==> config.mk <==
export PLATFORM = asap7
export DESIGN_NAME = key_event
export DESIGN_NICKNAME = d
export VERILOG_FILES = /design/src/rtl/key_event_pkg.sv /design/src/rtl/key_event.sv
export SDC_FILE = /design/constraint.sdc
export NUM_CORES = 1
export LEC_CHECK = 0
export BUFFER_PORTS_ARGS = -buffer_cell BUFx2_ASAP7_75t_R
export CELL_PAD_IN_SITES_DETAIL_PLACEMENT = 1
export CELL_PAD_IN_SITES_GLOBAL_PLACEMENT = 1
export CORE_MARGIN = 1
export CORE_UTILIZATION = 36
export CORNER = WC
export CTS_CLUSTER_DIAMETER = 30
export DETAILED_ROUTE_END_ITERATION = 7
export GPL_TIMING_DRIVEN = 0
export PLACE_DENSITY_LB_ADDON = 0.1
export SYNTH_ARGS = -nofsm -noshare
export SYNTH_HDL_FRONTEND = slang
export SYNTH_SLANG_ARGS = --single-unit
==> constraint.sdc <==
# times in ps, capacitances in fF
create_clock -name sys_clk -period 590 [get_ports sys_clk]
set_input_delay 118 -clock sys_clk [delete_from_list [all_inputs] [get_ports sys_clk]]
set_output_delay 118 -clock sys_clk [all_outputs]
set_load 2 [all_outputs]
==> src/rtl/key_event_pkg.sv <==
// key_event_pkg: shared state encoding, counter width and 27 MHz timing defaults for key_event
package key_event_pkg;
  localparam int CNT_W = 25;
  typedef enum logic [2:0] {IDLE, PRESS1, WAIT2, PRESS2, LONG} state_t;
  localparam logic [CNT_W-1:0] LONG_CNT_27M   = 25'd27_000_000;
  localparam logic [CNT_W-1:0] DOUBLE_GAP_27M = 25'd8_100_000;
  localparam logic [CNT_W-1:0] REPEAT_CNT_27M = 25'd5_400_000;
endpackage

==> src/rtl/key_event.sv <==
// key_event: classifies debounced presses into short/double/long/repeat one-cycle pulses.
// Ports: sys_clk, rst_in (async, active-low), key_press (onset pulse), key_state (held level),
//        short_press, double_press, long_press, repeat_press (registered pulses), busy (state != IDLE).
module key_event
  import key_event_pkg::*;
#(
  parameter logic [CNT_W-1:0] LONG_CNT   = LONG_CNT_27M,
  parameter logic [CNT_W-1:0] DOUBLE_GAP = DOUBLE_GAP_27M,
  parameter logic [CNT_W-1:0] REPEAT_CNT = REPEAT_CNT_27M
) (
  input  logic sys_clk,
  input  logic rst_in,
  input  logic key_press,
  input  logic key_state,
  output logic short_press,
  output logic double_press,
  output logic long_press,
  output logic repeat_press,
  output logic busy
);
  localparam logic [CNT_W-1:0] LONG_LAST   = LONG_CNT - 1'b1;
  localparam logic [CNT_W-1:0] GAP_LAST    = DOUBLE_GAP - 1'b1;
  localparam logic [CNT_W-1:0] REPEAT_LAST = REPEAT_CNT - 1'b1;
  state_t r_state, w_next;
  logic [CNT_W-1:0] r_cnt, w_cnt;
  logic r_short, r_double, r_long, r_repeat, r_busy;
  logic w_short, w_double, w_long, w_repeat;
  always_ff @(posedge sys_clk or negedge rst_in) begin
    if (!rst_in) begin
      r_state  <= IDLE;
      r_cnt    <= '0;
      r_short  <= 1'b0;
      r_double <= 1'b0;
      r_long   <= 1'b0;
      r_repeat <= 1'b0;
      r_busy   <= 1'b0;
    end else begin
      r_state  <= w_next;
      r_cnt    <= w_cnt;
      r_short  <= w_short;
      r_double <= w_double;
      r_long   <= w_long;
      r_repeat <= w_repeat;
      r_busy   <= w_next != IDLE;
    end
  end
  // release beats the long threshold, and a press beats the gap timeout
  always_comb begin
    w_next = r_state;
    case (r_state)
      IDLE:    w_next = key_press ? PRESS1 : IDLE;
      PRESS1:  w_next = !key_state ? WAIT2 : (r_cnt == LONG_LAST ? LONG : PRESS1);
      WAIT2:   w_next = key_press ? PRESS2 : (r_cnt == GAP_LAST ? IDLE : WAIT2);
      PRESS2:  w_next = key_state ? PRESS2 : IDLE;
      LONG:    w_next = key_state ? LONG : IDLE;
      default: w_next = IDLE;
    endcase
  end
  // counter only runs in the timed states and restarts on any state change or repeat
  always_comb begin
    w_long   = r_state == PRESS1 && key_state && r_cnt == LONG_LAST;
    w_double = r_state == WAIT2 && key_press;
    w_short  = r_state == WAIT2 && !key_press && r_cnt == GAP_LAST;
    w_repeat = r_state == LONG && key_state && r_cnt == REPEAT_LAST;
    w_cnt    = (w_next != r_state || w_repeat || r_state inside {IDLE, PRESS2}) ? '0 : r_cnt + 1'b1;
  end
  assign short_press  = r_short;
  assign double_press = r_double;
  assign long_press   = r_long;
  assign repeat_press = r_repeat;
  assign busy         = r_busy;
endmodule

==> run summary, run 1 <==
Synth cell types -> 30
# IOs -> 9
Hold_ws -> 72.75 ps
Switching Fraction -> 0.3694
Status -> finished, final reports clean
Dpl cells -> 279
Largest net degree at the start of global routing -> 34
Share of layout cells above drive strength 1 -> 0.2731
Vias in the first global route -> 1,802
Seq cells post-synth -> 33
R2R cell count -> 8
Net Switching -> 34.01 uW
DRT antenna net count -> 0
Total die area -> 111.5 sq um
Most frequent cells in the layout -> 33 x DFFASRHQNx1, 33 x TIEHIx1, 31 x BUFx2, 20 x INVx1
Post-place instance area -> 30.17 sq um
Hold Fails Final Rpt -> 0
Post-place setup slack -> -23.02 ps
Drt wl/cell -> 1.870 um
TritonCTS clock tree -> built
DR pass1 iterations -> 3
Die width -> 10.56 um
DR vias/cell -> 6.367
DRT iter0 DRCs -> 55
PD cells -> 2886 mW/mm^2
Area of the multi-input gates -> 12.10 sq um
Crit-path max FO -> 7
Post-layout util -> 0.4467
Final Cycle Share -> 0.9836
YS warnings -> 1
Unrepaired setup endpoints after global routing -> true
Hpwl dp -> 401.6 um
P_int -> 57.75 uW
Hold Path Class -> in -> reg
Cell count after synthesis -> 177
Register area -> 12.51 sq um
Drt drc -> 0
Cell row count -> 31
Hold_sp -> key_press
Slew at the pin closest to its max-slew limit -> 220.4 ps
Seq/Total Area, Yosys -> 0.4743
Combinational power share -> 0.288
Overflow after GRT -> 0
Critical register-to-register path startpoint -> r_cnt[4]
Worst-path clk slew -> 47 ps
Final Cell Area -> 31.90 sq um
Clock power frac -> 0.314
N_diodes -> 0
Arrival time worst endpoint -> 631 ps
Nets -> 242
Critical path class -> reg -> reg
Lkg Pwr -> 315.2 nW
Final setup margin -> 9.653 ps
Mean Syn Cell Area -> 0.1490 sq um
CORE AREA -> 71.41 sq um
Worst setup skew after layout -> 7.550 ps
Number of buffers added on ports -> 8
Final non-filler cell total -> 300
Post-Syn Area -> 26.38 sq um
Starting Density -> 0.3693
Min Tclk post-route -> 580.3 ps
Max Cap Viol -> 0
CP endpoint kind -> flop
GRT Util Overall -> 0.06370
Synth async-reset ratio -> 1.000
DIE HEIGHT -> 10.56 um
Slew headroom -> 0.3112
Vias -> 1,910
Setup violators final -> 0
Final GP Congestion -> 0.5272
Worst-case clock buffer depth -> 2
Hold path depth -> 2
DRT Wirelength -> 561 um
Count of final max-slew check failures -> 0
Fmax -> 1723 MHz
Root Driver -> BUFx2
Flop pwr share -> 0.398
Setup TNS Final -> 0 ps
First-pass GRT wire length -> 893 um
CP required -> 640 ps
Clock Latency Late Sink -> 76 ps
TritonCTS Buffers -> 5
Fill cells -> 458
Final Power -> 92.08 uW
Synth-to-Final Area Change -> 20.95%
Max rail drop VDD -> 667.8 uV
Num Clock Sinks -> 33
CP Launch Point -> r_cnt[4]
Top_reg_cell synth -> DFFASRHQNx1
Startpoint Class -> flop
H-Tree Depth -> 2
sequential cells by signal, indices dropped and copies added, names as in the netlist:
register and count:
r_cnt 25, r_state 3, busy 1, double_press 1, long_press 1, repeat_press 1, short_press 1
repair_timing:
| action | 4_1_cts | 5_1_grt |
|---|---|---|
| gates cloned | 0 | 0 |
| setup buffers | 7 | 8 |
| hold buffers | 0 | 0 |
| resized for setup | 0 | 3 |
| pin swaps | 0 | 3 |
| setup endpoints to repair | 20 | 20 |
cell families after synthesis:
logic type | count (synthesis) | synth area share
AOI/OAI and AO/OA | 16 | 0.07131
xor gates and xnor gates | 10 | 0.06136
buffers and inverters | 29 | 0.06523
DFF | 33 | 0.4743
other | 1 | 0.001658
and+or+nand+nor | 88 | 0.3261
area by class of cell:
class                      count  share of cell area
clock buffer                   7             0.01920
tie                           33             0.04525
tap                           62             0.05667
inverter                      20             0.02742
multi-input combinational    114              0.3793
buffer                         8             0.02697
sequential                    33              0.3921
timing repair buffer          23             0.05302
power by group through the flow:
| stage | logic, mW | registers (mW) | clock network (mW) |
|---|---|---|---|
| floorplan | 0.0190 | 0.0379 | 0 |
| global placement | 0.0242 | 0.0382 | 0 |
| detailed placement | 0.0244 | 0.0385 | 0 |
| CTS | 0.0262 | 0.0366 | 0.0295 |
| global route | 0.0281 | 0.0369 | 0.0309 |
| finish | 0.0265 | 0.0367 | 0.0289 |
worst paths after layout:
kind                       slack [ps]      endpoint
min in group asynchronous          76          busy
max in group asynchronous         459     r_cnt[12]
min reg2reg                       110      r_cnt[3]
max reg2reg                        10     r_cnt[24]
max                                10     r_cnt[24]
min                                73  double_press
worst max-delay path, stage by stage (launching register included):
cell and delay (ps):
DFFASRHQNx1 102, OR5x1 82, BUFx6f 33, OR5x1 64, BUFx6f 35, OR4x2 77
OR4x1 81, OAI21x1 26, AND4x2 54
synth_stat cells (3+ instances only):
cell | n | area share
OR3x1 | 14 | 0.046
AND2x2 | 4 | 0.013
DFFASRHQNx1 | 33 | 0.47
XOR2x2 | 5 | 0.030
XNOR2x2 | 4 | 0.024
BUFx3 | 3 | 0.010
AND4x2 | 5 | 0.022
INVx1 | 20 | 0.033
AND3x1 | 14 | 0.046
OR4x1 | 11 | 0.043
BUFx2 | 4 | 0.011
NAND2x1 | 10 | 0.033
OR5x1 | 6 | 0.027
OR4x2 | 3 | 0.013
AND4x1 | 14 | 0.054
OAI21x1 | 9 | 0.040
routing by layer:
| metal | vias up | routed length, um | global-route usage |
|---|---|---|---|
| M1 | 724 | - | - |
| M2 | 1095 | 229 | 0.1464 |
| M3 | 81 | 292 | 0.1298 |
| M4 | 10 | 29 | 0.01789 |
| M5 | 0 | 10 | 0.01520 |
| M6 | 0 | 0 | 0 |
| M7 | - | 0 | 0 |
Power figures use the tool's default switching activity.
==> inputs of run 2 (changes only) <==
- CORE_ASPECT_RATIO: not set -> 1.5
==> run 2 against run 1 <==
Core utilization grew 1.1 points. Total power grew 0.37%. Sequential power is essentially flat. Clock power is essentially flat. Largest cell class unchanged. Largest power group unchanged.
==> run summary, run 2 (same netlist as run 1, synthesis figures left out) <==
DR pass1 iterations -> 4
Num Clock Sinks -> 33
Overflow after GRT -> 0
Largest Register -> r_cnt
Number of buffers added on ports -> 8
Final Power -> 92.42 uW
Drt drc -> 0
Cell row count -> 38
Hold_sp -> key_press
Synth-to-Final Area Change -> 23.16%
First-pass GRT wire length -> 953 um
Hold path depth -> 2
PD cells -> 2845 mW/mm^2
Largest regs -> r_cnt: 25 flops, r_state: 3 flops
N_diodes -> 0
Largest net degree at the start of global routing -> 34
Final Cell Area -> 32.48 sq um
H-Tree Depth -> 2
TritonCTS Buffers -> 5
Fill cells -> 475
CP Launch Point -> r_cnt[1]
Die width -> 8.988 um
Worst-path clk slew -> 45 ps
Reg2reg setup slack -> 10 ps
CP endpoint kind -> flop
Critical R2R Capture -> r_cnt[24]
GRT Util Overall -> 0.07080
Post-place instance area -> 30.57 sq um
Dpl cells -> 293
DR vias/cell -> 6.066
Critical path class -> reg -> reg
Share of layout cells above drive strength 1 -> 0.2822
TritonCTS clock tree -> built
Setup violators final -> 0
Worst-case clock buffer depth -> 2
Hold Fails Final Rpt -> 0
CP required -> 644 ps
Most frequent cells in the layout -> 35 x BUFx2, 33 x DFFASRHQNx1, 33 x TIEHIx1, 20 x INVx1
Hpwl dp -> 441.4 um
DRT antenna net count -> 0
Final non-filler cell total -> 317
Arrival time worst endpoint -> 634 ps
Unrepaired setup endpoints after global routing -> false
CORE AREA -> 70.92 sq um
DIE HEIGHT -> 12.48 um
Drt wl/cell -> 1.899 um
Min Tclk post-route -> 579.9 ps
DRT Wirelength -> 602 um
Final GP Congestion -> 0.5161
Slew at the pin closest to its max-slew limit -> 232.1 ps
Lkg Pwr -> 317.3 nW
Slew headroom -> 0.2745
Startpoint Class -> flop
Cts hold-fix bufs -> 0
Starting Density -> 0.3719
Number of flip-flops in the largest register -> 25
# IOs -> 9
Critical register-to-register path startpoint -> r_cnt[1]
R2R cell count -> 8
Crit-path max FO -> 7
Max Cap Viol -> 0
Total die area -> 112.2 sq um
Worst setup skew after layout -> 6.203 ps
Clock Latency Late Sink -> 76 ps
Count of final max-slew check failures -> 0
Commonest non-fill, non-tap cell in the layout -> BUFx2
Root Driver -> BUFx2
Nets -> 245
DRT iter0 DRCs -> 28
Crit path to -> r_cnt[24]
Vias in the first global route -> 1,907
Status -> finished, final reports clean
Vias -> 1,923
Hold Path Class -> in -> reg
Max rail drop VDD -> 889.5 uV
Final Cycle Share -> 0.9829
Fmax -> 1724 MHz
## run 2: cell count changes in the layout (fill, tap and decap cells not counted)
cell / before / now
BUFx6f: 3 / 2
BUFx4f: 1 / 2
BUFx3: 2 / 1
BUFx2: 31 / 35
## run 2: final cells by class
type	count	area, sq um	share of cell area
buffer	9	0.9040	0.02783
clock buffer	7	0.6124	0.01885
inverter	20	0.8748	0.02693
multi-input combinational	114	12.10	0.3725
sequential	33	12.51	0.3851
tap	76	2.216	0.06822
tie	33	1.443	0.04443
timing repair buffer	25	1.823	0.05610
## run 2: routing by layer
| metal | wire, um | global-route usage | share of wire | vias to the layer above |
|---|---|---|---|---|
| M3 | 348 | 0.1660 | 0.58 | 68 |
| M2 | 213 | 0.1347 | 0.35 | 1110 |
| M1 | - | - | - | 730 |
| M5 | 14 | 0.02429 | 0.023 | 0 |
| M4 | 26 | 0.01506 | 0.043 | 15 |
| M6 | 0 | 0 | 0 | 0 |
| M7 | 0 | 0 | 0 | - |
## run 2: worst min-delay path by stage
stage | to | slack, ps
floorplan | busy | 90
global placement | r_cnt[3] | 108
detailed placement | r_cnt[3] | 110
CTS | double_press | 71
finish | double_press | 74
global route | double_press | 66
## run 2: repair_timing
item / CTS / global route
pin swaps: 0 / 6
setup buffers: 8 / 9
setup endpoints to repair: 20 / 20
resized for setup: 0 / 2
## run 2: report_power, final
part / internal [mW] / leakage (nW) / total [mW] / switching, mW
combinational: 0.0116 / 247 / 0.0270 / 0.0152
clock: 0.0125 / 8.96 / 0.0287 / 0.0162
sequential: 0.0339 / 61.5 / 0.0367 / 0.00270
## run 2: stage by stage
stage	setup TNS [ps]	hold WS, ps	setup slack, ps	utilization
2_1_floorplan	0	89.75	1.940	-
3_3_place_gp	-52.06	107.9	-15.32	0.4311
3_5_place_dp	-84.06	109.6	-22.98	0.4311
4_1_cts	-6.066	71.36	-1.593	0.4480
5_1_grt	0	65.96	0.2915	0.4581
6_report	0	73.55	10.10	0.4581
## run 2: critical path: stages, from the launching register on
cell and delay [ps]:
DFFASRHQNx1 102, OR5x1 80, BUFx6f 36, OR5x1 66, BUFx6f 34, OR4x2 78
OR4x1 82, OAI21x1 25, AND4x2 55
==> inputs of run 3 (changes only) <==
- BUFFER_PORTS_ARGS: -buffer_cell BUFx2_ASAP7_75t_R -> -buffer_cell BUFx3_ASAP7_75t_R
==> run 3 against run 2 <==
Sequential power about the same. Final cell count increased by 0.32%. Via count increased by 0.88%. Largest cell class unchanged.
==> run summary, run 3 (same netlist as run 1, synthesis figures left out) <==
CP endpoint kind -> flop
Critical path's slowest cell -> DFFASRHQNx1
R2R cell count -> 8
WP buf/inv -> 2
Largest regs -> r_cnt: 25 flops, r_state: 3 flops
Hold Path Class -> in -> async
Critical register-to-register path startpoint -> r_cnt[0]
# IOs -> 9
Drt drc -> 0
WL M4 -> 29 um
Top Family by Delay on Critical Path -> simple AND/OR/NAND/NOR gates
Final Cycle Share -> 0.9844
First-pass GRT wire length -> 939 um
Vias in the first global route -> 1,899
Setup TNS Final -> 0 ps
Lkg Pwr -> 325.1 nW
DR pass1 iterations -> 3
CORE AREA -> 70.92 sq um
Worst setup skew after layout -> 6.491 ps
N_diodes -> 0
Root Driver -> BUFx2
H-Tree Depth -> 2
Starting Density -> 0.3719
Arrival time worst endpoint -> 634 ps
Post-place setup slack -> -24.18 ps
DRT Wirelength -> 588 um
Drt wl/cell -> 1.849 um
Most frequent cells in the layout -> 33 x DFFASRHQNx1, 33 x TIEHIx1, 29 x BUFx2, 20 x INVx1
M3 WL -> 342 um
TritonCTS Buffers -> 5
Fmax -> 1722 MHz
CP peak stage delay -> 102 ps
Synth-to-Final Area Change -> 23.72%
Final GP Congestion -> 0.5122
Unrepaired setup endpoints after global routing -> true
Number of buffers added on ports -> 8
PD cells -> 2789 mW/mm^2
Final setup margin -> 9.209 ps
Cell row count -> 38
Largest Register -> r_cnt
GRT Util Overall -> 0.06870
Max Cap Viol -> 0
Share of layout cells above drive strength 1 -> 0.2851
Reg2reg setup slack -> 9 ps
Status -> finished, final reports clean
Startpoint Class -> flop
Die width -> 8.988 um
Critical path, cell by cell -> OR5x1 > BUFx6f > OR5x1 > BUFx6f > OR4x2 > OR4x1 > OAI21x1 > AND4x2
CP required -> 643 ps
Max rail drop VDD -> 751.3 uV
Critical R2R Capture -> r_cnt[24]
Nets -> 245
Vias -> 1,940
Hold Fails Final Rpt -> 0
TritonCTS clock tree -> built
Critical path class -> reg -> reg
Min Tclk post-route -> 580.8 ps
DRT iter0 DRCs -> 43
Largest net degree at the start of global routing -> 34
DIE HEIGHT -> 12.48 um
Slew at the pin closest to its max-slew limit -> 154.7 ps
Hpwl dp -> 431.1 um
Overflow after GRT -> 0
Cts hold-fix bufs -> 0
Worst-case clock buffer depth -> 2
Total die area -> 112.2 sq um
DRT antenna net count -> 0
Count of final max-slew check failures -> 0
Setup violators final -> 0
DR vias/cell -> 6.101
Worst-path clk slew -> 44 ps
Crit-path max FO -> 8
Wl on M2 -> 208 um
Num Clock Sinks -> 33
Number of flip-flops in the largest register -> 25
Slew headroom -> 0.5166
Clock Latency Late Sink -> 75 ps
run 3: cell type report:
| type | count | area [sq um] |
|---|---|---|
| sequential | 33 | 12.51 |
| clock buffer | 8 | 0.5832 |
| tie | 33 | 1.443 |
| timing repair buffer | 26 | 2.012 |
| fill | 480 | 38.29 |
| buffer | 8 | 0.8894 |
| inverter | 20 | 0.8748 |
| multi-input combinational | 114 | 12.10 |
| tap | 76 | 2.216 |
run 3: repair_timing:
item                       in CTS  in global routing
setup buffers                   8                 10
pin swaps                       0                  3
resized for setup               0                  4
setup endpoints to repair      20                 20
run 3: per-stage QoR:
step | util | area, sq um | power (mW) | instances | hold slack [ps]
6_report | 0.4601 | 32.63 | 0.09099 | 318 | 56.55
5_1_grt | 0.4601 | 32.63 | 0.09571 | 318 | 52.03
3_3_place_gp | 0.4328 | 30.69 | 0.06301 | 293 | 108.4
4_1_cts | 0.4492 | 31.86 | 0.09118 | 309 | 55.81
3_5_place_dp | 0.4328 | 30.69 | 0.06346 | 293 | 109.8
2_1_floorplan | - | 27.77 | 0.05690 | 209 | 89.75
run 3: how the worst max path moves through the flow:
stage               depth (start not counted)      start        end
floorplan                                   8   r_cnt[1]  r_cnt[24]
global placement                            8   r_cnt[1]  r_cnt[24]
detailed placement                          8   r_cnt[1]  r_cnt[24]
CTS                                         9  r_cnt[16]   r_cnt[6]
global route                                8   r_cnt[0]  r_cnt[24]
finish                                      8   r_cnt[0]  r_cnt[24]
run 3: layer usage:
metal,vias up,GRT usage,part of all wire
M7,-,0,0
M6,0,0,0
M5,0,0.01735,0.014
M4,7,0.01694,0.049
M3,73,0.1615,0.58
M2,1129,0.1336,0.35
M1,731,-,-
run 3: where the power goes:
group | switching, mW | internal [mW]
clock network | 0.0161 | 0.0106
registers | 0.00275 | 0.0339
logic | 0.0150 | 0.0123
run 3: worst register-to-register path, stage by stage, from the launching register on:
cell,delay [ps]
DFFASRHQNx1,102
OR5x1,82
BUFx6f,34
OR5x1,66
BUFx6f,36
OR4x2,79
OR4x1,82
OAI21x1,25
AND4x2,55
